--- config.mk ---
export PLATFORM = asap7
export DESIGN_NAME = tt_um_hoene_led_fader
export DESIGN_NICKNAME = d
export VERILOG_FILES = /design/src/rtl/tt_um_hoene_led_fader.sv
export SDC_FILE = /design/constraint.sdc
export NUM_CORES = 1
export LEC_CHECK = 0
export BUFFER_PORTS_ARGS = -buffer_cell BUFx3_ASAP7_75t_R
export CAP_MARGIN = 20
export CORE_MARGIN = 1
export CORE_UTILIZATION = 45
export CORNER = TC
export DETAILED_ROUTE_END_ITERATION = 10
export HOLD_SLACK_MARGIN = 12.0
export SETUP_SLACK_MARGIN = 5.0
export SLEW_MARGIN = 20
export SYNTH_ARGS = -nofsm -noshare
export SYNTH_HDL_FRONTEND = slang
export SYNTH_SLANG_ARGS = --single-unit
--- constraint.sdc ---
# times in ps, capacitances in fF
create_clock -name clk -period 1215 [get_ports clk]
set_clock_uncertainty 15 [all_clocks]
set_input_delay 60.75 -clock clk [delete_from_list [all_inputs] [get_ports clk]]
set_output_delay 60.75 -clock clk [all_outputs]
set_load 1 [all_outputs]
--- src/rtl/tt_um_hoene_led_fader.sv ---
// RGB duty fader: latches 10-bit colour targets on load and ramps the PWM duty
// values toward them one STEP per prescaler tick, or snaps when fading is off.
module tt_um_hoene_led_fader #(
    parameter int WIDTH         = 10,
    parameter int PRESCALE_BITS = 8,
    parameter int STEP          = 1
) (
    input  logic             clk,
    input  logic             rst_n,
    input  logic [WIDTH-1:0] target_red,
    input  logic [WIDTH-1:0] target_green,
    input  logic [WIDTH-1:0] target_blue,
    input  logic             load,
    input  logic             fade_enable,
    output logic [WIDTH-1:0] out_red,
    output logic [WIDTH-1:0] out_green,
    output logic [WIDTH-1:0] out_blue,
    output logic             busy
);

    typedef enum logic {
        IDLE,
        FADING
    } state_t;

    localparam logic [WIDTH:0] STEP_EXT = (WIDTH + 1)'(STEP);

    state_t                   r_state;
    logic                     r_busy;
    logic [PRESCALE_BITS-1:0] r_prescale;
    logic [WIDTH-1:0]         r_tgt_red, r_tgt_green, r_tgt_blue;
    logic [WIDTH-1:0]         r_out_red, r_out_green, r_out_blue;

    logic                     w_tick;
    logic                     w_step_en;
    logic                     w_differs;
    logic [WIDTH-1:0]         w_next_red, w_next_green, w_next_blue;

    // One clamped step toward the target; the extra bit keeps the compare wrap-free.
    function automatic logic [WIDTH-1:0] f_step(input logic [WIDTH-1:0] cur,
                                                input logic [WIDTH-1:0] tgt);
        logic [WIDTH:0] cur_ext;
        logic [WIDTH:0] tgt_ext;
        cur_ext = {1'b0, cur};
        tgt_ext = {1'b0, tgt};
        if (cur_ext < tgt_ext)
            f_step = (tgt_ext - cur_ext <= STEP_EXT) ? tgt : WIDTH'(cur_ext + STEP_EXT);
        else if (cur_ext > tgt_ext)
            f_step = (cur_ext - tgt_ext <= STEP_EXT) ? tgt : WIDTH'(cur_ext - STEP_EXT);
        else
            f_step = cur;
    endfunction

    // A load in the tick cycle suppresses the step and restarts the prescaler.
    assign w_tick    = &r_prescale;
    assign w_step_en = (r_state == FADING) && w_tick && !load;

    always_comb begin
        w_next_red   = r_out_red;
        w_next_green = r_out_green;
        w_next_blue  = r_out_blue;
        if (w_step_en) begin
            w_next_red   = f_step(r_out_red,   r_tgt_red);
            w_next_green = f_step(r_out_green, r_tgt_green);
            w_next_blue  = f_step(r_out_blue,  r_tgt_blue);
        end
    end

    // NOTE: state follows the post-step outputs so busy falls on the final step edge.
    assign w_differs = (w_next_red   != r_tgt_red)   ||
                       (w_next_green != r_tgt_green) ||
                       (w_next_blue  != r_tgt_blue);

    // NOTE: all state uses non-blocking assignments; reset is sampled on the clock edge.
    always_ff @(posedge clk) begin
        if (!rst_n) begin
            r_state     <= IDLE;
            r_busy      <= 1'b0;
            r_prescale  <= '0;
            r_tgt_red   <= '0;
            r_tgt_green <= '0;
            r_tgt_blue  <= '0;
            r_out_red   <= '0;
            r_out_green <= '0;
            r_out_blue  <= '0;
        end else begin
            if (load) begin
                r_tgt_red   <= target_red;
                r_tgt_green <= target_green;
                r_tgt_blue  <= target_blue;
            end
            r_prescale <= load ? '0 : r_prescale + 1'b1;

            if (!fade_enable) begin
                r_out_red   <= r_tgt_red;
                r_out_green <= r_tgt_green;
                r_out_blue  <= r_tgt_blue;
                r_state     <= IDLE;
                r_busy      <= 1'b0;
            end else begin
                r_out_red   <= w_next_red;
                r_out_green <= w_next_green;
                r_out_blue  <= w_next_blue;
                r_state     <= w_differs ? FADING : IDLE;
                r_busy      <= w_differs;
            end
        end
    end

    assign out_red   = r_out_red;
    assign out_green = r_out_green;
    assign out_blue  = r_out_blue;
    assign busy      = r_busy;

endmodule
Yosys cells after proc, flatten, opt, wreduce, memory -nomap -nowiden

Index checks and enable logic that the tools add are counted.

Memory bits (writable): 0
Bits in registers: 70
Output and inout port bits: 31
Latch bits: 0
ROM bits: 0
Memories: 0
Word-level logic and storage cells: 65

Equality and inequality tests: 3
Shift-type cells: 0
$lt $le $gt $ge: 12
Reduce and logical (&&, ||, !) cells: 8
Add/subtract/negate cells: 13
Div/mod/pow operators: 0
Multiply operators: 0
Mux-type cells: 19
Bitwise logic cells: 1

Operators by type and width:

| operator                                                                          | number |
|---|---|
| 10-bit two-way mux                                                                | 18 |
| 11-bit by 1-bit less-or-equal comparator with 1-bit output, second input constant | 6 |
| 10-bit by 10-bit subtractor with 11-bit output                                    | 6 |
| 10-bit by 1-bit adder with 10-bit output, second input constant                   | 3 |
| 10-bit greater-than comparator                                                    | 3 |
| 10-bit less-than comparator                                                       | 3 |
| 10-bit != test                                                                    | 3 |
| 10-bit by 1-bit subtractor with 10-bit output, second input constant              | 3 |
| 8-bit by 1-bit adder with 8-bit output, second input constant                     | 1 |
| 8-bit AND reduction                                                               | 1 |
| 1-bit logical AND                                                                 | 2 |
| 1-bit logical OR                                                                  | 2 |
| 2-bit AND reduction                                                               | 1 |
| 2-bit OR reduction                                                                | 1 |
| 1-bit logical NOT                                                                 | 1 |
| 1-bit two-way mux                                                                 | 1 |
| 1-bit inverter                                                                    | 1 |

Depth between registers and ports, before layout

Gate-level depths: netlist of run 1.

Depth in word-level cells: 10
Gate-level depth with buffers: 18
Depth with buffers taken out: 16

Worst setup path before layout of run 1

No wires, ideal clock.

Path type: reg2reg
Start point: reg r_out_green[0] (netlist: out_green[0])
End point: reg r_state
Period minus slack after synthesis: 606.0 ps
Data arrival time: 584.8 ps
Data required time: 1193.8 ps
Path slack: 609.0 ps
Stages on the path, launching flop included: 19
Path through: DFFHQNx1 > BUFx2 > INVx1 > AND2x2 > FAx1 > INVx1 > AO221x1 > AND3x1 > OA31x2 > XNOR2x2 > AND5x2 > BUFx3 > OR3x1 > AO21x1 > OA211x2 > AO32x1 > OR4x1 > OR4x1 > OA31x2

Cells in the longest elaborated chain, start to end: 10
Elaborated cells between the ends (all ways): 17
Those cells by class: 4 x add/sub; 4 x order compare; 1 x eq/ne; 6 x mux; 2 x reduce/logical

Ends and longest elaborated chain:

| what                                                       | line | RTL |
|---|---|---|
| from (decl)                                                | 32   | `logic [WIDTH-1:0] r_out_red, r_out_green, r_out_blue;` |
| from (signal assigned)                                     | 96   | `r_out_green <= r_tgt_green;` |
| from (signal assigned)                                     | 102  | `r_out_green <= w_next_green;` |
| 10-bit by 10-bit subtractor with 11-bit output             | 49   | `f_step = (cur_ext - tgt_ext <= STEP_EXT) ? tgt : WIDTH'(cur_ext - STEP_EXT);` |
| 11-bit by 1-bit less-or-equal comparator with 1-bit output | 49   |  |
| 10-bit two-way mux                                         | 49   |  |
| 10-bit two-way mux                                         | 48   | `else if (cur_ext > tgt_ext)` |
| 10-bit two-way mux                                         | 46   | `if (cur_ext < tgt_ext)` |
| 10-bit two-way mux *                                       | 62   | `if (w_step_en) begin` |
| 10-bit != test *                                           | 71   | `(w_next_green != r_tgt_green) \|\|` |
| 1-bit logical OR *                                         | 70   | `assign w_differs = (w_next_red != r_tgt_red) \|\|` |
| 1-bit logical OR *                                         | 71   |  |
| 1-bit two-way mux *                                        | 104  | `r_state <= w_differs ? FADING : IDLE;` |
| to (signal assigned)                                       | 104  |  |
| to (decl)                                                  | 28   | `state_t r_state;` |

Every way passes the cells marked *; elsewhere a longest branch is shown, timed or not.
A chain may end at the register's enable or synchronous reset.

Worst setup path after layout of run 1

Start point: reg r_out_red[1] (netlist: out_red[1])
End point: reg r_state

Cells in the longest elaborated chain, start to end: 10
Elaborated cells between the ends (all ways): 17
Those cells by class: 4 x add/sub; 4 x order compare; 1 x eq/ne; 6 x mux; 2 x reduce/logical

Ends and longest elaborated chain:

| what                                                       | line | RTL |
|---|---|---|
| from (decl)                                                | 32   |  |
| from (signal assigned)                                     | 95   | `r_out_red <= r_tgt_red;` |
| from (signal assigned)                                     | 101  | `r_out_red <= w_next_red;` |
| 10-bit by 10-bit subtractor with 11-bit output             | 49   |  |
| 11-bit by 1-bit less-or-equal comparator with 1-bit output | 49   |  |
| 10-bit two-way mux                                         | 49   |  |
| 10-bit two-way mux                                         | 48   |  |
| 10-bit two-way mux                                         | 46   |  |
| 10-bit two-way mux *                                       | 62   |  |
| 10-bit != test *                                           | 70   |  |
| 1-bit logical OR *                                         | 70   |  |
| 1-bit logical OR *                                         | 71   |  |
| 1-bit two-way mux *                                        | 104  |  |

Marks and branches as above.

==> results.py, run 1 <==
metrics = {
    "drt": {
        "firstDrtPassIters": 4,
        "first_iter_violations": 326,
        "vias": 11300,
        "routed_wirelength_um": 3550,
        "wl_per_cell_um": 2.66,
        "viasPerCell": 8.49,
        "ant_nets": 0,
        "drc": 0,
    },
    "die": {
        "design.die.area_um2": 385,
        "fp.coreArea_um2": 303,
        "initial_core_util": 0.461,
        "die_w_um": 19.6,
        "ios": 65,
        "rows": 64,
        "die_y_um": 19.6,
    },
    "setup_path": {
        "cp-start-kind": "flop",
        "path_max_fanout": 22,
        "endpoint_kind": "flop",
        "critPathKind": "reg2reg",
        "critical_path_arrival_ps": 750,
        "rr_worst_depth": 13,
        "r2r_start": "out_red[1]",
        "startpoint": "out_red[1]",
        "cp.required_ps": 1261,
    },
    "logic_synthesis": {
        "syn_area_um2": 140,
        "syn_avg_cell_area_um2": 0.118,
        "synth_warnings": 1,
        "synth_comb_area_leader": "compound AO/OA/AOI/OAI gates",
        "ys_async_sr_fraction": 0,
        "ys_seq_area_frac": 0.144,
        "synth_compound_area_frac": 0.329,
        "synthSimpleGateAreaFrac": 0.298,
        "yosysUniqueCellTypes": 54,
        "synth_nets": 1226,
        "synth_adder_area_share": 0.0210,
        "synth_xor_area_frac": 0.121,
        "syn_inst": 1186,
        "ys.flop_type": "DFFHQNx1",
        "synth_seq_cells": 69,
    },
    "cts": {
        "cts_setup_buffers": 0,
        "root_buffer": "BUFx4",
        "cts_num_sinks": 69,
        "cts_hold_buffers": 30,
        "h-tree-depth": 3,
        "cts_buffer_depth": 2,
        "cts_buffers": 9,
        "post_cts_resized": 0,
        "clkTransAtPathRegs_ps": 27,
        "clock_latency_ps": 66,
        "cts_tree": "done",
    },
    "global_routing": {
        "grt_pass1_vias": 9871,
        "grt_pass1_wl_um": 5400,
        "track_usage": 0.109,
        "grt_max_degree": 65,
        "grt_overflow": 0,
    },
    "power_and_ir_drop": {
        "p_leak_nw": 120,
        "powerDensity_nw_per_um2": 2100,
        "peakVddDrop_mv": 0.578,
    },
    "finish": {
        "final_util": 0.482,
        "drive_gt1_frac": 0.417,
        "nNetsFinal": 1239,
        "most-common-layout-cells": "NAND2x1, OA211x2, AO21x1",
        "num_antenna_cells": 0,
        "register_area_um2": 20.1,
        "multi_input_area_um2": 107,
        "final_common_cell": "NAND2x1",
        "area_growth_pct": 4.43,
        "fill_cells": 1664,
    },
    "timing": {
        "setup_slack_ps": 511,
        "setup_viol": 0,
        "timing.final.crit_period_ps": 704,
        "hold_violations": 0,
        "tightest_slew_ps": 190,
        "setup_tns_ps": 0,
        "maxSlewViolCount": 0,
        "post-route-period-util": 0.580,
        "max_freq_ghz": 1.42,
        "rsz0062_at_grt": "no",
        "max-slew-margin-rel": 0.405,
    },
    "hold_path": {
        "hold_start": "target_blue[4]",
        "min_delay_path_depth": 3,
        "worstHoldPathType": "in2reg",
    },
    "place": {
        "gp_congestion": 0.598,
        "port_buffers": 64,
        "dp_hpwl_um": 2700,
        "pre_cts_slack_ps": 527,
    },
    "flow_run": {
        "cap_violations": 0,
    },
    "status": {
        "status": "finished, final reports clean",
    },
}
## cells by family (layout without fill, tap and decap cells)
| group | count (synthesis) | count (layout) |
|---|---|---|
| flip-flops | 69 | 69 |
| XOR/XNOR | 105 | 105 |
| AO/OA/AOI/OAI | 378 | 378 |
| buffers and inverters | 178 | 196 |
| adder cells (fa/ha/maj) | 19 | 19 |
| AND/OR/NAND/NOR | 437 | 437 |
## worst max-delay path, cell delays in order, from the launching register on
cell      delay [ps]
DFFHQNx1         108
INVx1             62
NAND2x1           26
AND5x2            50
AND3x1            95
AO21x1            44
AND5x2            52
NAND2x2           29
OA211x2           40
AO221x1           40
XNOR2x1           26
OR3x1             31
OR5x1             49
OA31x2            26
## report_power, final
| part | internal, mW | total (mW) | switching, mW | leakage (nW) |
|---|---|---|---|---|
| Combinational | 0.0808 | 0.161 | 0.0797 | 101 |
| Clock | 0.0350 | 0.0616 | 0.0265 | 3.15 |
| Sequential | 0.0711 | 0.0851 | 0.0140 | 15.6 |
## worst paths after layout
path	endpoint	slack (ps)
worst max-delay path	r_state	511
worst min-delay path	r_tgt_blue[4]	23
worst max register to register	r_state	511
worst min register to register	r_prescale[5]	50
## through the flow
| stage | instance area, um^2 | instances | hold WS, ps | total power, mW |
|---|---|---|---|---|
| 3_5_place_dp | 141 | 1284 | 51.0 | 0.245 |
| 6_report | 146 | 1332 | 23.3 | 0.307 |
| 2_1_floorplan | 140 | 1186 | 48.8 | 0.229 |
| 3_3_place_gp | 141 | 1284 | 50.6 | 0.245 |
| 5_1_grt | 146 | 1332 | 19.8 | 0.317 |
| 4_1_cts | 146 | 1330 | 21.7 | 0.307 |
## state kept, by name, indices dropped and copies added, names as in the netlist
signal,cells
out_blue,10
out_green,10
out_red,10
r_tgt_blue,10
r_tgt_green,10
r_tgt_red,10
r_prescale,8
r_state,1
## layout make-up
class                      count  share of cell area
sequential                    69               0.138
clock inverter                 2             0.00130
inverter                      81              0.0279
tap                          128              0.0256
clock buffer                  14              0.0147
multi-input combinational    939               0.736
timing repair buffer          99              0.0571
## metal layers
layer / wire length [um] / GRT usage / vias up
M1: - / - / 4294
M2: 1420 / 0.262 / 6235
M3: 1770 / 0.229 / 705
M4: 281 / 0.0169 / 76
M5: 72 / 0.0192 / 0
M6: 0 / 0 / 0
M7: 0 / 0 / -
## synth_stat cells (28+ instances only)
master	count	area, um^2
OA211x2	91	10.6
OAI21x1	28	3.27
INVx1	57	2.49
OA21x2	30	3.06
XNOR2x2	77	12.3
BUFx3	28	2.45
OR3x1	63	5.51
AO21x1	89	7.79
AND2x2	70	6.12
AND3x1	46	4.02
NAND2x1	142	12.4
DFFHQNx1	69	20.1
BUFx2	60	4.37
No activity file was read; power rests on OpenSTA's default activity.
==> run 2: changes to the inputs <==
--- a/config.mk
+++ b/config.mk
@@ -5,6 +5,7 @@
 export SDC_FILE = /design/constraint.sdc
 export NUM_CORES = 1
 export LEC_CHECK = 0
+export ABC_AREA = 1
 export BUFFER_PORTS_ARGS = -buffer_cell BUFx3_ASAP7_75t_R
 export CAP_MARGIN = 20
 export CORE_MARGIN = 1
==> constraint.sdc (replaced) <==
# times in ps, capacitances in fF
create_clock -name clk -period 680 [get_ports clk]
set_clock_uncertainty 15 [all_clocks]
set_input_delay 34 -clock clk [delete_from_list [all_inputs] [get_ports clk]]
set_output_delay 34 -clock clk [all_outputs]
set_load 1 [all_outputs]
==> run 2 against run 1 <==
  * Cell count grew 25%
  * Critical path type unchanged
  * Die area grew 12%
  * Sequential power grew 73%
  * Register-to-register slack lost 450 ps
  * Worst hold slack lost 1.4 ps
  * Setup slack lost 450 ps
  * Largest cell class unchanged
  * Critical path depth grew 9
  * Wire length grew 3.9%
  * Highest routed layer unchanged
==> results.py, run 2 <==
metrics = {
    "status": {
        "status": "finished, final reports clean",
    },
    "finish": {
        "fin_area_um2": 171,
        "fill_cells": 1985,
        "multi_input_area_um2": 122,
        "nNetsFinal": 1566,
        "final_common_cell": "NAND2x1",
        "num_antenna_cells": 0,
        "drive_gt1_frac": 0.353,
        "register_area_um2": 20.1,
        "most-common-layout-cells": "NAND2x1, NOR2x1, AOI21x1",
        "area_growth_pct": 7.51,
        "final_util": 0.490,
    },
    "cts": {
        "cts_tree": "done",
        "h-tree-depth": 3,
        "clkTransAtPathRegs_ps": 26,
        "clock_latency_ps": 66,
        "cts_buffers": 9,
        "cts_num_sinks": 69,
        "cts_buffer_depth": 2,
        "root_buffer": "BUFx4",
        "cts_setup_buffers": 0,
    },
    "setup_path": {
        "path_max_fanout": 15,
        "slowest_stage": "DFFHQNx1",
        "cp_cell_sequence": "INVx1, NAND2x1, FAx1, INVx1, NAND2x1, AOI21x1, AOI21x1, OAI21x1, INVx4, NOR2x2, NOR2x2, NAND2x2, INVx2, NAND2x1, AOI21x1, AOI21x1, XOR2x2, NAND2x1, NOR2x1, NAND2x1, NOR2x1, AOI21x1",
        "max_stage_delay_ps": 79,
        "critical_path_arrival_ps": 660,
        "cp.required_ps": 718,
        "rr_worst_depth": 22,
        "cp-start-kind": "flop",
        "critPathKind": "reg2reg",
        "endpoint_kind": "flop",
    },
    "timing": {
        "timing.final.crit_period_ps": 622,
        "post-route-period-util": 0.915,
        "max-slew-margin-rel": 0.441,
        "setup_tns_ps": 0,
        "rsz0062_at_grt": "no",
        "maxSlewViolCount": 0,
        "max_freq_ghz": 1.61,
        "setup_viol": 0,
        "tightest_slew_ps": 179,
        "hold_violations": 0,
    },
    "logic_synthesis": {
        "synth_most_common_cell": "NAND2x1",
        "synth_common_cells": "NAND2x1, NOR2x1, AOI21x1, INVx1, OAI21x1",
        "synth_xor_area_frac": 0.132,
        "synth_area_leaders": "DFFHQNx1, XOR2x2, AOI21x1",
        "synth_warnings": 1,
        "synth_nets": 1466,
        "ys.flop_type": "DFFHQNx1",
        "synth_seq_cells": 69,
        "syn_area_um2": 159,
        "ys_async_sr_fraction": 0,
        "synth_compound_area_frac": 0.314,
        "yosysTopAreaCell": "DFFHQNx1",
        "ys_seq_area_frac": 0.126,
        "yosysUniqueCellTypes": 40,
        "syn_inst": 1426,
        "synth_comb_area_leader": "compound AO/OA/AOI/OAI gates",
        "syn_avg_cell_area_um2": 0.112,
        "synthSimpleGateAreaFrac": 0.312,
        "synth_top_area_share": 0.126,
        "synth_adder_area_share": 0.00934,
    },
    "hold_path": {
        "worstHoldPathType": "in2reg",
        "min_delay_path_depth": 5,
    },
    "drt": {
        "ant_nets": 0,
        "firstDrtPassIters": 4,
        "viasPerCell": 7.10,
        "routed_wirelength_um": 3690,
        "first_iter_violations": 117,
        "drc": 0,
        "vias": 11900,
        "wl_per_cell_um": 2.21,
    },
    "place": {
        "gp_congestion": 0.581,
        "port_buffers": 64,
        "dp_hpwl_um": 2910,
        "place_area_um2": 162,
    },
    "die": {
        "ios": 65,
        "die_y_um": 20.8,
        "initial_core_util": 0.456,
        "fp.coreArea_um2": 349,
        "design.die.area_um2": 433,
        "rows": 69,
        "die_w_um": 20.8,
    },
    "global_routing": {
        "grt_max_degree": 52,
        "grt_overflow": 0,
        "grt_pass1_wl_um": 5750,
        "track_usage": 0.104,
        "grt_pass1_vias": 11100,
    },
    "power_and_ir_drop": {
        "p_leak_nw": 137,
        "peakVddDrop_mv": 1.08,
        "powerDensity_nw_per_um2": 3710,
    },
    "flow_run": {
        "cap_violations": 0,
    },
}
## run 2: kinds of logic after synthesis
group                    after synthesis
AO/OA/AOI/OAI                        455
XOR/XNOR                             131
adder cells (fa/ha/maj)                8
buffers and inverters                265
flip-flops                            69
AND/OR/NAND/NOR                      498
## run 2: final cells by class
type,count,area share
inverters,182,0.0529
multi-input cells,1092,0.714
clock buffers,15,0.0112
well taps,138,0.0235
flip-flops and latches,69,0.118
clock inverters,1,0.000426
repair buffers,172,0.0808
## run 2: final timing paths
path	from	to	slack [ps]
worst max-delay path	r_tgt_red[0]	r_state	58
worst max register to register	r_tgt_red[0]	r_state	58
worst min register to register	r_prescale[5]	r_prescale[5]	49
worst min-delay path	target_blue[3]	r_tgt_blue[3]	22
## run 2: through the flow
step / power (mW) / setup slack, ps / std cells / hold WS [ps]
final: 0.636 / 57.8 / 1669 / 21.8
after global routing: 0.660 / 31.3 / 1669 / 18.1
after CTS: 0.637 / 61.2 / 1667 / 19.6
after detailed placement: 0.531 / 61.9 / 1560 / 44.8
after global placement: 0.530 / 67.9 / 1560 / 44.7
after floorplan: 0.494 / 115 / 1426 / 29.7
## run 2: routing by layer
metal  vias up  wire length (um)  track usage  share of wire
M4          56               200       0.0115          0.054
M7           -                 0            0              0
M3         421              1910        0.227           0.52
M1        4752                 -            -              -
M6           0                 0            0              0
M5           0                58       0.0162          0.016
M2        6627              1520        0.243           0.41
## run 2: repair_timing
| item | in CTS | in global routing |
|---|---|---|
| hold buffers | 91 | 0 |
| endpoints found under the hold margin | 42 | 0 |
| resized for setup | 0 | 0 |
## run 2: power breakdown
group / switching (mW) / internal, mW / total [mW]
clock network: 0.0473 / 0.0529 / 0.100
logic: 0.227 / 0.162 / 0.389
registers: 0.0198 / 0.127 / 0.147
total: 0.294 / 0.342 / 0.636
## run 2: worst max-delay path: cells and delay by family, from the launching register on
family / cells / cell delay [ps]
xor+xnor: 1 / 32
buf+inv: 4 / 112
compound gates: 6 / 107
simple gates: 10 / 217
fa+ha+maj: 1 / 37
flops: 1 / 79
==> run 3: changes to the inputs <==
--- a/config.mk
+++ b/config.mk
@@ -5,10 +5,9 @@
 export SDC_FILE = /design/constraint.sdc
 export NUM_CORES = 1
 export LEC_CHECK = 0
-export ABC_AREA = 1
 export BUFFER_PORTS_ARGS = -buffer_cell BUFx3_ASAP7_75t_R
 export CAP_MARGIN = 20
-export CORE_MARGIN = 1
+export CORE_MARGIN = 1.2
 export CORE_UTILIZATION = 45
 export CORNER = TC
 export DETAILED_ROUTE_END_ITERATION = 10
==> run 3 against run 2 <==
  * Design area down 11%
  * Sequential share of layout area up 1.5 points
  * Largest cell class unchanged
  * Clock power down 13%
  * Setup slack worse by 3.1 ps
  * First-iteration DRC count up 130%
  * Highest routed layer unchanged
==> results.py, run 3 (same netlist as run 1, synthesis figures left out) <==
metrics = {
    "global_routing": {
        "grt_pass1_wl_um": 5600,
        "grt_max_degree": 65,
        "grt_overflow": 0,
        "grt_pass1_vias": 10200,
        "track_usage": 0.107,
    },
    "drt": {
        "wl_per_cell_um": 2.62,
        "viasPerCell": 8.38,
        "first_iter_violations": 270,
        "firstDrtPassIters": 4,
        "top_layer_used": "M5",
        "drc": 0,
        "ant_nets": 0,
        "wl_m2_um": 1490,
        "routed_wirelength_um": 3690,
        "vias": 11800,
        "m4RoutedLength_um": 272,
        "wl_m3_um": 1850,
    },
    "cts": {
        "clock_latency_ps": 67,
        "root_buffer": "BUFx4",
        "post_cts_resized": 0,
        "cts_setup_buffers": 0,
        "clkTransAtPathRegs_ps": 27,
        "cts_buffers": 9,
        "cts_tree": "done",
        "cts_buffer_depth": 2,
        "h-tree-depth": 3,
        "cts_num_sinks": 69,
    },
    "setup_path": {
        "cp_cell_sequence": "INVx4, NAND2x1, FAx1, MAJx2, OA211x2, OA21x2, XOR2x2, AND5x2, NAND2x2, OA211x2, AO221x1, XNOR2x1, OR3x1, OR5x1, OA31x2",
        "slowest_stage": "DFFHQNx1",
        "endpoint_kind": "flop",
        "critical_path_arrival_ps": 674,
        "path_max_fanout": 10,
        "critPathKind": "reg2reg",
        "cp-start-kind": "flop",
        "crit_top_cell": "OA211x2",
        "max_stage_delay_ps": 90,
        "cp.required_ps": 729,
    },
    "die": {
        "die_w_um": 20.0,
        "die_y_um": 20.0,
        "initial_core_util": 0.461,
        "ios": 65,
        "rows": 64,
        "fp.coreArea_um2": 303,
        "design.die.area_um2": 401,
    },
    "power_and_ir_drop": {
        "pwr-share-comb": 0.567,
        "p_leak_nw": 127,
        "clkPwrFrac": 0.162,
        "power.switching_uw": 222,
        "power.internal_uw": 314,
        "switching_share": 0.414,
        "peakVddDrop_mv": 1.16,
        "powerDensity_nw_per_um2": 3530,
        "seqPwrFrac": 0.270,
    },
    "finish": {
        "final_common_cell": "NAND2x1",
        "fin_area_um2": 152,
        "num_antenna_cells": 0,
        "most-common-layout-cells": "NAND2x1, BUFx3, OA211x2",
        "nNetsFinal": 1317,
        "fin_cells": 1410,
        "drive_gt1_frac": 0.452,
        "area_growth_pct": 8.52,
    },
    "timing": {
        "rsz0062_at_grt": "no",
        "post-route-period-util": 0.920,
        "setup_slack_ps": 54.7,
        "setup_tns_ps": 0,
        "hold_violations": 0,
        "max-slew-margin-rel": 0.510,
        "tightest_slew_ps": 157,
        "max_freq_ghz": 1.60,
        "maxSlewViolCount": 0,
        "timing.final.crit_period_ps": 625,
        "setup_viol": 0,
    },
    "place": {
        "gp_congestion": 0.579,
        "port_buffers": 64,
        "dp_hpwl_um": 2780,
        "place_area_um2": 144,
        "post-place-cells": 1314,
        "pre_cts_slack_ps": 63.8,
    },
    "status": {
        "status": "finished, final reports clean",
    },
    "hold_path": {
        "worstHoldPathType": "in2reg",
    },
    "flow_run": {
        "cap_violations": 0,
    },
}
-- run 3: path summary, 6_finish.rpt --
path / slack, ps / from / cells after the start / to
max reg2reg: 55 / out_red[0] / 15 / r_state
max: 55 / out_red[0] / 15 / r_state
min reg2reg: 51 / r_prescale[2] / 2 / r_prescale[2]
min: 15 / target_blue[9] / 4 / r_tgt_blue[9]
-- run 3: critical path, delay by kind of cell (launching register included) --
family          cells  cell delay [ps]
flops               1               90
fa+ha+maj           2               71
simple gates        5              192
compound gates      5              167
buf+inv             1               27
xor+xnor            2               58
-- run 3: power groups by stage --
stage	sequential [mW]	combinational [mW]	clock (mW)
after floorplan	0.136	0.273	0
after global placement	0.150	0.293	0
after detailed placement	0.150	0.293	0
after CTS	0.145	0.302	0.0882
after global routing	0.146	0.317	0.0917
final	0.145	0.304	0.0872
-- run 3: metrics by stage --
stage          power [mW]  utilization  hold WS, ps
6_report            0.536        0.500         15.2
5_1_grt             0.554        0.500         12.0
2_1_floorplan       0.409            -         38.1
4_1_cts             0.535        0.499         12.1
3_5_place_dp        0.443        0.475         51.5
3_3_place_gp        0.443        0.475         50.1
-- run 3: layout make-up --
class / instances / area, um^2
Timing Repair Buffer: 177 / 14.5
Multi-Input combinational cell: 939 / 107
Clock inverter: 6 / 0.744
Sequential cell: 69 / 20.1
Fill cell: 1701 / 152
Tap cell: 128 / 3.73
Inverter: 81 / 4.07
Clock buffer: 10 / 1.12
-- run 3: repair_timing --
action | in CTS | in global routing
setup endpoints to repair | 0 | 0
hold buffers | 74 | 4
hold endpoints to repair | 30 | 4
-- run 3: layer usage --
metal | vias up | track usage
M3 | 637 | 0.221
M5 | 0 | 0.0193
M2 | 6654 | 0.259
M7 | - | 0
M4 | 69 | 0.0170
M6 | 0 | 0
M1 | 4451 | -
